==> src/rtl/instruction_prefetch_queue.sv <==
// Sequential instruction fetch stage: owns the fetch PC, issues word reads and buffers opcodes in a DEPTH-entry FIFO.
// Define PREFETCH_PERF_EN to add the saturating o_perf_fetched / o_perf_discarded counters.
module instruction_prefetch_queue #(
  parameter int                   BUS_WIDTH = 32,
  parameter int                   DEPTH     = 4,
  parameter logic [BUS_WIDTH-1:0] RESET_PC  = '0
) (
  input  logic                 i_clk,
  input  logic                 i_reset,
  output logic [BUS_WIDTH-1:0] o_mem_addr,
  output logic                 o_mem_request,
  input  logic                 i_mem_busy,
  input  logic [BUS_WIDTH-1:0] i_mem_data,
  output logic                 o_op_valid,
  input  logic                 i_op_ready,
  output logic [BUS_WIDTH-1:0] o_op_data,
  output logic [BUS_WIDTH-1:0] o_op_pc,
  input  logic                 i_redirect,
  input  logic [BUS_WIDTH-1:0] i_redirect_pc
`ifdef PREFETCH_PERF_EN
  ,
  output logic [15:0]          o_perf_fetched,
  output logic [15:0]          o_perf_discarded
`endif
);

  localparam int            PW         = $clog2(DEPTH);
  localparam int            CW         = PW + 1;
  localparam logic [CW-1:0] FULL_COUNT = CW'(DEPTH);

  typedef enum logic [1:0] {IDLE, REQ, DRAIN} state_t;

  state_t               r_state;
  state_t               w_next_state;
  logic [BUS_WIDTH-1:0] r_fetch_pc;
  logic [BUS_WIDTH-1:0] r_mem_addr;
  logic [BUS_WIDTH-1:0] r_data [DEPTH];
  logic [BUS_WIDTH-1:0] r_pc   [DEPTH];
  logic [PW-1:0]        r_wr_ptr;
  logic [PW-1:0]        r_rd_ptr;
  logic [CW-1:0]        r_count;
  logic                 w_complete;
  logic                 w_push;
  logic                 w_pop;
  logic                 w_discard;
  logic                 w_start;
  logic [BUS_WIDTH-1:0] w_redirect_pc;

  assign w_redirect_pc = i_redirect_pc & ~BUS_WIDTH'(3);
  assign w_complete    = o_mem_request && !i_mem_busy;
  assign w_push        = (r_state == REQ) && w_complete && !i_redirect;
  assign w_discard     = w_complete && ((r_state == DRAIN) || i_redirect);
  assign w_pop         = o_op_valid && i_op_ready && !i_redirect;
  // A read is only launched when a slot is guaranteed free, so a push can never overflow.
  assign w_start       = (r_state == IDLE) && !i_redirect && (r_count < FULL_COUNT);

  always_ff @(posedge i_clk or negedge i_reset) begin
    if (!i_reset) r_state <= IDLE;
    else          r_state <= w_next_state;
  end

  always_comb begin
    w_next_state = r_state;
    unique case (r_state)
      IDLE:  if (w_start) w_next_state = REQ;
      REQ: begin
        if (w_complete)      w_next_state = IDLE;
        else if (i_redirect) w_next_state = DRAIN;
      end
      DRAIN: if (w_complete) w_next_state = IDLE;
      default: w_next_state = IDLE;
    endcase
  end

  always_comb begin
    o_mem_request = (r_state != IDLE);
    o_mem_addr    = r_mem_addr;
    o_op_valid    = (r_count != '0);
    o_op_data     = r_data[r_rd_ptr];
    o_op_pc       = r_pc[r_rd_ptr];
  end

  // The issued address is latched separately so a redirect cannot disturb a read that is still in flight.
  always_ff @(posedge i_clk or negedge i_reset) begin
    if (!i_reset) begin
      r_fetch_pc <= RESET_PC;
      r_mem_addr <= RESET_PC;
    end else begin
      if (i_redirect)  r_fetch_pc <= w_redirect_pc;
      else if (w_push) r_fetch_pc <= r_fetch_pc + BUS_WIDTH'(4);
      if (w_start)     r_mem_addr <= r_fetch_pc;
    end
  end

  always_ff @(posedge i_clk or negedge i_reset) begin
    if (!i_reset) begin
      r_wr_ptr <= '0;
      r_rd_ptr <= '0;
      r_count  <= '0;
      for (int i = 0; i < DEPTH; i++) begin
        r_data[i] <= '0;
        r_pc[i]   <= '0;
      end
    end else if (i_redirect) begin
      r_wr_ptr <= '0;
      r_rd_ptr <= '0;
      r_count  <= '0;
    end else begin
      if (w_push) begin
        r_data[r_wr_ptr] <= i_mem_data;
        r_pc[r_wr_ptr]   <= r_mem_addr;
        r_wr_ptr         <= r_wr_ptr + PW'(1);
      end
      if (w_pop) r_rd_ptr <= r_rd_ptr + PW'(1);
      if (w_push && !w_pop)      r_count <= r_count + CW'(1);
      else if (!w_push && w_pop) r_count <= r_count - CW'(1);
    end
  end

`ifdef PREFETCH_PERF_EN
  logic [15:0] r_perf_fetched;
  logic [15:0] r_perf_discarded;

  always_ff @(posedge i_clk or negedge i_reset) begin
    if (!i_reset) begin
      r_perf_fetched   <= '0;
      r_perf_discarded <= '0;
    end else begin
      if (w_push && (r_perf_fetched != 16'hFFFF))      r_perf_fetched   <= r_perf_fetched + 16'd1;
      if (w_discard && (r_perf_discarded != 16'hFFFF)) r_perf_discarded <= r_perf_discarded + 16'd1;
    end
  end

  assign o_perf_fetched   = r_perf_fetched;
  assign o_perf_discarded = r_perf_discarded;
`endif

endmodule

==> config.mk <==
export PLATFORM = ihp-sg13g2
export DESIGN_NAME = instruction_prefetch_queue
export DESIGN_NICKNAME = d
export VERILOG_FILES = /design/src/rtl/instruction_prefetch_queue.sv
export SDC_FILE = /design/constraint.sdc
export NUM_CORES = 1
export LEC_CHECK = 0
export ABC_CLOCK_PERIOD_IN_PS = 2100
export CELL_PAD_IN_SITES_DETAIL_PLACEMENT = 0
export CELL_PAD_IN_SITES_GLOBAL_PLACEMENT = 1
export CORE_MARGIN = 35
export CORE_UTILIZATION = 53
export CTS_CLUSTER_DIAMETER = 200
export DETAILED_ROUTE_END_ITERATION = 7
export DONT_BUFFER_PORTS = 1
export HOLD_SLACK_MARGIN = 0.06
export PLACE_DENSITY_LB_ADDON = 0.1
export SLEW_MARGIN = 15
export SYNTH_ARGS = -nofsm -noshare
export SYNTH_HDL_FRONTEND = slang
export SYNTH_SLANG_ARGS = --single-unit
==> constraint.sdc <==
create_clock -name i_clk -period 2.1 [get_ports i_clk]
set_input_delay 0.63 -clock i_clk [delete_from_list [all_inputs] [get_ports i_clk]]
set_output_delay 0.63 -clock i_clk [all_outputs]
set_load 0.005 [all_outputs]
==> ihp-sg13g2_excerpts/config.mk <==
# Some lines of ihp-sg13g2/config.mk
# The design's config.mk overrides what is set with ?=.
export DONT_USE_CELLS += \
sg13g2_lgcp_1 \
sg13g2_sighold \
sg13g2_slgcp_1 \
sg13g2_dfrbp_2
export MIN_ROUTING_LAYER    ?= Metal2
export MAX_ROUTING_LAYER    ?= Metal5
==> ihp-sg13g2_excerpts/tech.lef <==
# Some lines of ihp-sg13g2/lef/sg13g2_tech.lef
LAYER Metal1
  TYPE ROUTING ;
  DIRECTION HORIZONTAL ;
  PITCH 0.42 ;
  WIDTH 0.16 ;
END Metal1
LAYER Metal2
  TYPE ROUTING ;
  DIRECTION VERTICAL ;
  PITCH 0.48 ;
  WIDTH 0.20 ;
END Metal2
LAYER Metal3
  TYPE ROUTING ;
  DIRECTION HORIZONTAL ;
  PITCH 0.42 ;
  WIDTH 0.20 ;
END Metal3
LAYER Metal4
  TYPE ROUTING ;
  DIRECTION VERTICAL ;
  PITCH 0.48 ;
  WIDTH 0.20 ;
END Metal4
LAYER Metal5
  TYPE ROUTING ;
  DIRECTION HORIZONTAL ;
  PITCH 0.42 ;
  WIDTH 0.20 ;
END Metal5
# Some lines of ihp-sg13g2/lef/sg13g2_stdcell.lef
SITE CoreSite
  CLASS CORE ;
  SIZE 0.48 BY 3.78 ;
END CoreSite
==> ihp-sg13g2_excerpts/setRC.tcl <==
# Some lines of ihp-sg13g2/setRC.tcl
# kohm/um and pF/um, for estimates until the routed wires are extracted.
set_layer_rc -layer Metal2 -resistance 2.53519E-03 -capacitance 1.69121E-04
set_layer_rc -layer Metal3 -resistance 1.54329E-03 -capacitance 1.82832E-04
set_layer_rc -layer Metal4 -resistance 6.31424E-04 -capacitance 1.66454E-04
set_layer_rc -layer Metal5 -resistance 6.84051E-04 -capacitance 8.57431E-05
set_wire_rc -signal -resistance 2.07259E-03 -capacitance 1.73072E-04
set_wire_rc -clock -resistance 2.48603E-03 -capacitance 1.44812E-04
==> ihp-sg13g2_excerpts/cells.lib <==
/* Parts of the Liberty data used for synthesis and timing (excerpt, values as in the source).
   Cells: for some kinds of gate, the type with the most instances after synthesis of the first run.
   It also covers part of the worst setup path after synthesis of the first run. Delay tables are
   given for some arcs of that path, cut to the rows and columns near its slews and loads. Of an
   arc's conditions, only those that set its delay on the path are kept. Further tables are
   examples, with their first few index points only. Other cells, attributes and tables are omitted.
   */
/* ihp-sg13g2/lib/sg13g2_stdcell_typ_1p20V_25C.lib */
library (sg13g2_stdcell_typ_1p20V_25C) {
  delay_model : table_lookup;
  capacitive_load_unit (1,pf);
  leakage_power_unit : "1pW";
  time_unit : "1ns";
  voltage_unit : "1V";
  input_threshold_pct_fall : 50;
  input_threshold_pct_rise : 50;
  nom_temperature : 25;
  nom_voltage : 1.2;
  output_threshold_pct_fall : 50;
  output_threshold_pct_rise : 50;
  slew_lower_threshold_pct_fall : 20;
  slew_lower_threshold_pct_rise : 20;
  slew_upper_threshold_pct_fall : 80;
  slew_upper_threshold_pct_rise : 80;
  operating_conditions (sg13g2_stdcell_typ_1p20V_25C) {
    process : 1;
    temperature : 25;
    voltage : 1.2;
  }
  power_lut_template (POWER_7x7ds1) {
    variable_1 : input_transition_time;
    variable_2 : total_output_net_capacitance;
  }
  lu_table_template (TIMING_DELAY_7x7ds1) {
    variable_1 : input_net_transition;
    variable_2 : total_output_net_capacitance;
  }
  power_lut_template (passive_POWER_7x1ds1) {
    variable_1 : input_transition_time;
  }
  cell (sg13g2_buf_1) {
    area : 7.2576;
    cell_leakage_power : 110.317;
    pin (X) {
      direction : "output";
      function : "A";
      max_capacitance : 0.3;
      timing () {
        related_pin : "A";
        timing_sense : positive_unate;
        timing_type : combinational;
        cell_rise (TIMING_DELAY_7x7ds1) {
          index_1 ("0.0186, 0.0966, 0.174, 0.3294, 0.6408");
          index_2 ("0.039, 0.0648, 0.108");
          values ( \
            "0.158891, 0.230819, 0.350969", \
            "0.192875, 0.26469, 0.385024", \
            "0.214343, 0.286279, 0.406452", \
            "0.246186, 0.317797, 0.437829", \
            "0.292117, 0.363637, 0.483223" \
          );
        }
      }
    }
    pin (A) {
      direction : "input";
      capacitance : 0.00226339;
    }
  }
  cell (sg13g2_dfrbpq_1) {
    area : 48.9888;
    cell_leakage_power : 510.516;
    pin (Q) {
      direction : "output";
      function : "IQ";
      max_capacitance : 0.3;
      timing () {
        related_pin : "CLK";
        timing_sense : non_unate;
        timing_type : rising_edge;
        cell_rise (TIMING_DELAY_7x7ds1) {
          index_1 ("0.0186, 0.0966");
          index_2 ("0.001, 0.0234");
          values ( \
            "0.156312, 0.221556", \
            "0.193883, 0.259702" \
          );
        }
      }
    }
    pin (CLK) {
      direction : "input";
      capacitance : 0.00276968;
      internal_power () {
        rise_power (passive_POWER_7x1ds1) {
          index_1 ("0.0186, 0.0966");
          values ( \
            "0.0110468, 0.0106605" \
          );
        }
      }
    }
    pin (D) {
      direction : "input";
      capacitance : 0.00141962;
    }
    pin (RESET_B) {
      direction : "input";
      capacitance : 0.00508666;
    }
    ff (IQ,IQN) {
      clear : "RESET_B'";
      clocked_on : "CLK";
      next_state : "D";
    }
  }
  cell (sg13g2_mux2_1) {
    area : 18.144;
    cell_leakage_power : 246.339;
    pin (X) {
      direction : "output";
      function : "(!S*A0)+(S*A1)";
      max_capacitance : 0.3;
      internal_power () {
        related_pin : "S";
        rise_power (POWER_7x7ds1) {
          index_1 ("0.0186, 0.0966, 0.174");
          index_2 ("0.001, 0.0234");
          values ( \
            "0.00907677, 0.00945737", \
            "0.00898543, 0.00934673", \
            "0.00895423, 0.00924473" \
          );
        }
      }
    }
    pin (A0) {
      direction : "input";
      capacitance : 0.00278055;
    }
    pin (A1) {
      direction : "input";
      capacitance : 0.00288461;
    }
    pin (S) {
      direction : "input";
      capacitance : 0.00505031;
    }
  }
  cell (sg13g2_mux4_1) {
    area : 38.1024;
    pin (X) {
      direction : "output";
      function : "(A0*(!S0*!S1))+(A1*(S0*!S1))+(A2*(!S0*S1))+(A3*(S0*S1))";
      max_capacitance : 0.3;
      timing () {
        related_pin : "S0";
        timing_sense : negative_unate;
        timing_type : combinational;
        when : "(A2 * !A3 * S1)";
        cell_fall (TIMING_DELAY_7x7ds1) {
          index_1 ("0.3294, 0.6408, 1.263");
          index_2 ("0.001, 0.0234, 0.039");
          values ( \
            "0.296848, 0.377372, 0.417106", \
            "0.352369, 0.433161, 0.472763", \
            "0.432988, 0.514317, 0.554269" \
          );
        }
      }
    }
    pin (A0) {
      direction : "input";
      capacitance : 0.0027824;
    }
    pin (A1) {
      direction : "input";
      capacitance : 0.00275974;
    }
    pin (A2) {
      direction : "input";
      capacitance : 0.00278105;
    }
    pin (A3) {
      direction : "input";
      capacitance : 0.00284281;
    }
    pin (S0) {
      direction : "input";
      capacitance : 0.00824878;
    }
    pin (S1) {
      direction : "input";
      capacitance : 0.00501805;
    }
  }
  cell (sg13g2_nand2_1) {
    area : 7.2576;
    cell_leakage_power : 81.2456;
    pin (Y) {
      direction : "output";
      function : "!(A*B)";
      max_capacitance : 0.3;
    }
    pin (A) {
      direction : "input";
      capacitance : 0.00288593;
    }
    pin (B) {
      direction : "input";
      capacitance : 0.00297812;
    }
  }
}
After elaboration in Yosys (flattened, before gate mapping). Index checks and enable logic that the tools add are counted.

Register bits after elaboration: 329. Input port bits: 69. Output and inout bits: 98.

Add/subtract/negate cells: 5. Magnitude comparators: 4. Eq/ne operators: 5. Mux-type cells: 24. Bitwise operators: 3. Reductions and logical operators: 22.

Operator list (number): 128-bit bitwise mux (2); 32-bit two-way mux (7); 32-bit binary-select mux with 2-bit select (2); 32-bit demux with 2-bit select (1); 32-bit by 3-bit adder with 32-bit output (second input constant) (1); 2-bit two-way mux (8); 1-bit logical AND (10); 3-bit two-way mux (3); 3-bit greater-or-equal comparator (second input constant) (2); 2-bit inverter with 3-bit output (2); 2-bit one-hot mux with 3 select lines (1); 2-bit nonzero test (3); 3-bit nonzero test (2); 2-bit by 1-bit adder with 2-bit output (second input constant) (2); 1-bit zero test (4); 2-bit != test (second input constant) (2); 3-bit by 1-bit adder with 3-bit output (second input constant) (1); 3-bit by 1-bit < comparator with 1-bit output (second input constant) (1); 3-bit < comparator (second input constant) (1); 3-bit != test (second input constant) (1); 3-bit AND reduction (1); 3-bit by 1-bit subtractor with 3-bit output (second input constant) (1); 2-bit by 1-bit equality test with 1-bit output (second input constant) (1); 2-bit equality test (second input constant) (1); other kinds (3) (3).

Longest topological paths before layout. Gate-level depths: netlist of the first run.

Word-level depth: 9. Depth in mapped cells: 9. Gate-level depth less buffers: 5.

Least setup slack after synthesis of the first run. Ideal clock, no wire load.

Kind: reg-to-output. Start point: reg r_rd_ptr[0]. End point: out o_op_data[10]. Data arrival time: 1048 ps. Slack: 422 ps. Cell stages (with the launch flop): 4. Buffers on the path: 2. Cell sequence: dfrbpq_1 -> buf_1 -> buf_1 -> mux4_1.

Longest elaborated chain between the ends: 4.

Ends and longest elaborated chain: start, declared (line 40) `logic [PW-1:0] r_rd_ptr;`; start signal, assigned (line 114) `if (w_pop) r_rd_ptr <= r_rd_ptr + PW'(1);`; 2-bit inverter with 3-bit output (not written as such) (line 79) `o_op_data = r_data[r_rd_ptr];`; 32-bit binary-select mux with 2-bit select (line 79); 32-bit two-way mux (not written as such) (2 in a row) (line 79); end, declared (line 16) `output logic [BUS_WIDTH-1:0] o_op_data,`.

No other way between the ends. The select of a mux whose other input is x is not followed.

Worst setup path in the final report of the first run.
Start point: reg r_rd_ptr[0]. End point: out o_op_pc[2].

Longest elaborated chain between the ends: 4.

Ends and longest elaborated chain: 2-bit inverter with 3-bit output (not written as such) (line 80) `o_op_pc = r_pc[r_rd_ptr];`; 32-bit binary-select mux with 2-bit select (line 80); 32-bit two-way mux (not written as such) (2 in a row) (line 80); end, declared (line 17) `output logic [BUS_WIDTH-1:0] o_op_pc,`.

No other way between the ends. The select of a mux whose other input is x is not followed.

Use of the excerpt's cells after synthesis of the first run.
Instances and area: dfrbpq_1 (number 317, area 15529.4 µm²); mux2_1 (number 281, area 5098.5 µm²); mux4_1 (number 62, area 2362.3 µm²); nand2_1 (number 43, area 312.1 µm²); buf_1 (number 31, area 225.0 µm²); other types (25) (number 201, area 2173.6 µm²); total (number 935, area 25700.9 µm²).

Worst setup path after synthesis of the first run, arc by arc. Ideal clock, no wire load.

Kind: reg-to-output. Clock arrival at the launching flip-flop: 0.0000 ns.

Arc by arc: dfrbpq_1 (arc CLK->Q, edge in and out rise->rise, input slew 0.0000 ns, fanout 1, load capacitance 0.0023 pF, arc delay 0.1511 ns, arrival at the output 0.1511 ns); buf_1 (arc A->X, edge in and out rise->rise, input slew 0.0221 ns, fanout 10, load capacitance 0.0482 pF, arc delay 0.1861 ns, arrival at the output 0.3372 ns); buf_1 (arc A->X, edge in and out rise->rise, input slew 0.2038 ns, fanout 10, load capacitance 0.0983 pF, arc delay 0.3855 ns, arrival at the output 0.7227 ns); mux4_1 (arc S0->X, edge in and out rise->fall, input slew 0.4062 ns, fanout 1, load capacitance 0.0050 pF, arc delay 0.3249 ns, arrival at the output 1.0477 ns).

Data arrival time: 1.0477 ns. Data required time: 1.4700 ns. Slack: 0.4223 ns.

==> results of run 1 <==
## cell type report
| cell class | instances | share of cell area |
|---|---|---|
| clock buffers | 50 | 0.07391 |
| inverters | 9 | 0.001766 |
| multi-input cells | 537 | 0.3397 |
| flip-flops and latches | 317 | 0.5598 |
| tie cells | 4 | 0.001047 |
| repair buffers | 75 | 0.02381 |
## cells in the mapped netlist
| cell | n |
|---|---|
| dfrbpq_1 | 317 |
| mux2_1 | 281 |
| mux4_1 | 62 |
| nand2_1 | 43 |
| buf_1 | 31 |
| o21ai_1 | 30 |
| buf_2 | 24 |
| xor2_1 | 21 |
| nand4_1 | 17 |
| nand3_1 | 15 |
| buf_4 | 14 |
| nor2_1 | 13 |
| xnor2_1 | 11 |
| inv_1 | 9 |
| a21oi_1 | 6 |
| and2_1 | 6 |
| nand2b_1 | 5 |
| nor3_1 | 5 |
| nor2b_1 | 4 |
| and3_1 | 3 |
| nor4_1 | 3 |
| nor4_2 | 3 |
| buf_8 | 2 |
| nor3_2 | 2 |
| or2_1 | 2 |
| or4_1 | 2 |
| a22oi_1 | 1 |
| and4_1 | 1 |
| mux2_2 | 1 |
| tielo | 1 |
## kinds of logic after synthesis
family | share of synthesized area
mux | 0.2911
flops | 0.6042
simple gates | 0.04433
buf+inv | 0.02887
compound gates | 0.01313
xor+xnor | 0.01807
other cells | 0.0002824
## worst max path at each step
stage | from | to | slack [ns] | depth (start not counted)
after detailed placement | i_redirect | r_data[113] | 0.28 | 6
after global routing | r_rd_ptr[0] | o_op_pc[29] | 0.0006 | 3
final | r_rd_ptr[0] | o_op_pc[2] | 0.12 | 3
after global placement | i_mem_busy | r_fetch_pc[29] | 0.31 | 5
after floorplan | r_rd_ptr[0] | o_op_data[10] | 0.42 | 3
after CTS | r_rd_ptr[0] | o_op_pc[2] | 0.06 | 3
## per-stage QoR
stage          area [um^2]  power [W]  std cells  utilization  worst slack, ns
5_1_grt              27740    0.01729        992       0.5857        0.0005566
4_1_cts              27740    0.01690        992       0.5857          0.06283
2_1_floorplan        25720    0.01144        938            -           0.4223
6_report             27740    0.01674        992       0.5857           0.1189
3_3_place_gp         25690    0.01203        942       0.5424           0.3100
3_5_place_dp         25690    0.01211        942       0.5424           0.2774
## worst max-delay path, delay by kind of cell (launching register included)
kind / cells / cell delay [ns]
flip-flops: 1 / 0.36
buffers and inverters: 2 / 0.36
multiplexers: 1 / 0.32
## where the power goes
| group | internal, W | switching [W] | total (W) |
|---|---|---|---|
| Sequential | 0.00964 | 0.000574 | 0.0102 |
| Clock | 0.00311 | 0.00170 | 0.00480 |
| Combinational | 0.00112 | 0.000601 | 0.00172 |
| Total | 0.0139 | 0.00287 | 0.0167 |
## per-layer routing
layer	up-vias	share of wire	GRT usage
Metal5	-	0	0
Metal2	3736	0.52	0.1651
Metal3	61	0.47	0.1196
Metal4	0	0.0077	0.0006473
Metal1	3838	-	-
## flip-flops by register name, indices dropped and copies added (netlist names)
register,flops
r_wr_ptr,2
r_pc,120
r_data,128
o_mem_addr,30
r_rd_ptr,2
r_count,3
r_fetch_pc,30
r_state,2
==> out/metrics.yaml, run 1 <==
timing:
  skew_ns: 0.008561
  worst_pin_slew_ns: 0.6336
  hold_violations: 0
  drv_fanout: 0
  slew_headroom: 0.7473
  whs_ns: 0.2947
  rsz0062_at_grt: "no"
  post-route-min-period_ns: 1.981
  setup_viol: 0
  period_share: 0.9434
  report.final.slew_viol_count: 0
  setup_tns_ns: 0
  timing.fmax_ghz: 0.5048
detailed_routing:
  routedLengthmetal2_mm: 24.40
  wirelength_mm: 46.62
  drc: 0
  ant_nets: 0
  firstDrtPassIters: 4
  avgRoutedWirePerCell_um: 46.99
  wl_metal3_mm: 21.86
  drtIter0Drc: 319
  viasPerCell: 7.697
  num_vias: 7635
  wl_metal4_um: 359
critical_path:
  rrSetupSlack_ns: 0.37
  critPathMaxFanout: 8
  cp.arrival_ns: 1.35
  crit_path_end_kind: "primary output"
  crit_path_top_delay_cell: "dfrbpq_1"
  path_class: "flip-flop to primary output"
  crit_chain: "buf_8, buf_4, mux4_1"
  r2r_cells: 6
  crit_required_ns: 1.47
  cp-start-kind: "flip-flop"
  rr_endpoint: "r_fetch_pc[29]"
  cpPeakStageDelay_ns: 0.36
  rr_startpoint: "r_state[0]"
place:
  port_buffers: 0
  dp_hpwl_mm: 33.63
  place_congestion: 0.5227
clock_tree:
  htreeDepth: 3
  cts_buffers: 49
  cts_buffer_depth: 3
  cts_tree: "built"
  ctsResizeCount: 0
  clock_sinks: 317
  cts_hold_buf: 0
  postCtsSetupBuffers: 0
  path_clk_slew_ns: 0.03
  cts-root-buf: "buf_8"
  clk_latency_ns: 0.31
grt:
  grt_max_degree: 318
  grt_pass1_vias: 8451
  track_usage: 0.07031
  grt_pass1_wl_mm: 68.78
  antenna_found_initial: 0
  grt.overflow.total: 0
finish:
  drive_gt1_frac: 0.08669
  fillers: 2187
  layout_common_cells: "317 x dfrbpq_1, 281 x mux2_1, 62 x mux4_1"
  ff_latch_area_mm2: 0.01553
  antenna_cells: 0
  final_common_cell: "dfrbpq_1"
  multi_input_area_mm2: 0.009422
  final_nets: 1062
  synthToLayoutAreaGrowth_pct: 7.935
hold_path:
  hold_path_depth: 1
  holdCritPathClass: "flip-flop to flip-flop"
  hold_start: "r_state[1]"
  hold_end: "r_state[0]"
synthesis:
  synth-seq-area-share: 0.6042
  synth-seq-cells: 317
  synth_top_area_frac: 0.6042
  ys_types: 30
  yosys_warnings: 1
  yosysTopAreaCell: "dfrbpq_1"
  syn_area_mm2: 0.02570
  avgSynthCellArea_um2: 27.49
  synth_area_leaders: "dfrbpq_1 60%, mux2_1 20%, mux4_1 9.2%, nand2_1 1.2%, xor2_1 1.2%"
  synthCells: 935
floorplanning:
  die-area_mm2: 0.08422
  die_x_um: 290.2
  die_height_um: 290.2
  start_util: 0.5426
  taps: 0
  core-area_mm2: 0.04737
  num_rows: 57
  ios: 167
power:
  max-vdd-ir-drop_uv: 7969
  power_density_mw_per_mm2: 603.5
  power_leakage_nw: 1437
job:
  drv_cap: 0
run_status:
  status: "completed"
Note: power is estimated with default switching activity, not from simulation.
==> inputs of run 2 (changes only) <==
CORE_ASPECT_RATIO = 0.75   (was not set)
==> out/metrics.yaml, run 2 (synthesized netlist as in run 1, its figures left out) <==
detailed_routing:
  wl_metal3_mm: 21.98  # +0.58%
  top_layer: "Metal5"
  wirelength_mm: 47.81  # +2.6%
  drtIter0Drc: 415  # +30%
  ant_nets: 0  # unchanged
  wl_metal4_um: 415  # +16%
  routedLengthmetal2_mm: 25.40  # +4.1%
  drc: 0  # unchanged
  avgRoutedWirePerCell_um: 48.10  # +2.4%
  viasPerCell: 7.699  # about the same
  num_vias: 7653  # +0.24%
  firstDrtPassIters: 4  # unchanged
timing:
  rsz0062_at_grt: "no"
  slew_headroom: 0.7773  # +0.03003
  setup_tns_ns: 0  # unchanged
  post-route-min-period_ns: 1.955  # -0.02626 ns
  worst_pin_slew_ns: 0.5583  # -0.07531 ns
  period_share: 0.9309  # -0.01251
  timing.fmax_ghz: 0.5116  # +1.3%
  hold_violations: 0  # unchanged
  setup_viol: 0  # unchanged
  drv_fanout: 0  # unchanged
  skew_ns: 0.007569  # -0.0009920 ns
  report.final.slew_viol_count: 0  # unchanged
finish:
  drive_gt1_frac: 0.1016  # +0.01492
  antenna_cells: 0  # unchanged
  final_nets: 1064  # +0.19%
  largestRegisters: "r_data x128, r_pc x120"
  layout_common_cells: "317 x dfrbpq_1, 281 x mux2_1, 62 x mux4_1"
  synthToLayoutAreaGrowth_pct: 8.549
  largest_reg_flops: 128  # unchanged
  regMostFlops: "r_data"
  final_common_cell: "dfrbpq_1"
  fillers: 2089  # -4.5%
  design_area_mm2: 0.02790  # +0.57%
grt:
  grt_max_degree: 318  # unchanged
  grt_pass1_vias: 8484  # +0.39%
  grt.overflow.total: 0  # unchanged
  track_usage: 0.07161  # +0.001301
  antenna_found_initial: 0  # unchanged
  grt_pass1_wl_mm: 70.43  # +2.4%
place:
  dpl_cell_area_mm2: 0.02584  # +0.60%
  place_congestion: 0.5246  # +0.36%
  dp_hpwl_mm: 34.99  # +4.0%
  port_buffers: 0  # unchanged
critical_path:
  rr_startpoint: "r_fetch_pc[9]"
  rrSetupSlack_ns: 0.41  # +0.04 ns
  rr_endpoint: "r_fetch_pc[26]"
  cp.arrival_ns: 1.32  # -0.03 ns
  crit_path_end_kind: "primary output"
  cp-start-kind: "flip-flop"
  critPathMaxFanout: 8  # unchanged
  path_class: "flip-flop to primary output"
  crit_required_ns: 1.47  # about the same
  r2r_cells: 6  # unchanged
clock_tree:
  cts-root-buf: "buf_8"
  cts_hold_buf: 0  # unchanged
  cts_buffer_depth: 3  # unchanged
  cts_buffers: 49  # unchanged
  clock_sinks: 317  # unchanged
  clk_latency_ns: 0.31  # about the same
  postCtsSetupBuffers: 0  # unchanged
  path_clk_slew_ns: 0.02  # about the same
  cts_tree: "built"
  htreeDepth: 3  # unchanged
run_status:
  status: "completed"
power:
  power_leakage_nw: 1424  # -0.89%
  power_density_mw_per_mm2: 601.0  # -0.41%
  power.total_w: 0.01677  # +0.15%
  max-vdd-ir-drop_uv: 6006  # -25%
floorplanning:
  die_x_um: 324.3  # +12%
  core-area_mm2: 0.04703  # -0.71%
  die-area_mm2: 0.08454  # +0.38%
  die_height_um: 260.7  # -10%
  num_rows: 49  # -14%
  start_util: 0.5465  # +0.003873
  taps: 0  # unchanged
  ios: 167  # unchanged
hold_path:
  hold_path_depth: 1  # unchanged
  hold_start: "r_state[1]"
  hold_end: "r_state[0]"
  holdCritPathClass: "flip-flop to flip-flop"
job:
  drv_cap: 0  # unchanged
==> run 2: worst max path at each step <==
stage,start,endpoint,cells past startpoint
finish,r_rd_ptr[0],o_op_pc[10],3
global route,r_rd_ptr[0],o_op_pc[10],3
CTS,r_rd_ptr[0],o_op_pc[5],3
detailed placement,i_redirect,r_data[108],6
floorplan,r_rd_ptr[0],o_op_data[10],3
global placement,i_redirect,r_data[54],6
==> run 2: layout make-up <==
type / instances / area, um^2 / area share
tie: 4 / 29.03 / 0.001041
sequential: 317 / 15530 / 0.5566
timing repair buffer: 77 / 818.3 / 0.02933
inverter: 9 / 48.99 / 0.001756
clock buffer: 50 / 2050 / 0.07349
multi-input combinational: 537 / 9422 / 0.3377
==> run 2: repair_timing <==
action                                  in CTS  in global routing
resized for setup                            1                  1
endpoints found under the setup margin       3                  5
hold endpoints to repair                     0                  0
==> run 2: routing by layer <==
layer   GRT usage  vias to the layer above
Metal2     0.1707                     3734
Metal5          0                        -
Metal3     0.1202                       67
Metal4  0.0003457                        4
Metal1          -                     3848
==> run 2: report_power, final <==
group / internal [W] / switching, W / total (W)
clock: 0.00311 / 0.00169 / 0.00480
sequential: 0.00964 / 0.000595 / 0.0102
combinational: 0.00113 / 0.000609 / 0.00173
==> run 2: stage by stage <==
stage	setup slack (ns)	instances	util	hold slack (ns)
2_1_floorplan	0.4223	938	-	0.2676
3_3_place_gp	0.3068	944	0.5495	0.2888
3_5_place_dp	0.2708	944	0.5495	0.2985
4_1_cts	0.01339	994	0.5931	0.2969
5_1_grt	0.02318	994	0.5932	0.3144
6_report	0.1452	994	0.5932	0.2964
==> run 2: critical path, stage by stage (launching register included) <==
cell and delay (ns):
dfrbpq_1 0.32, buf_2 0.20, buf_4 0.20, mux4_1 0.29
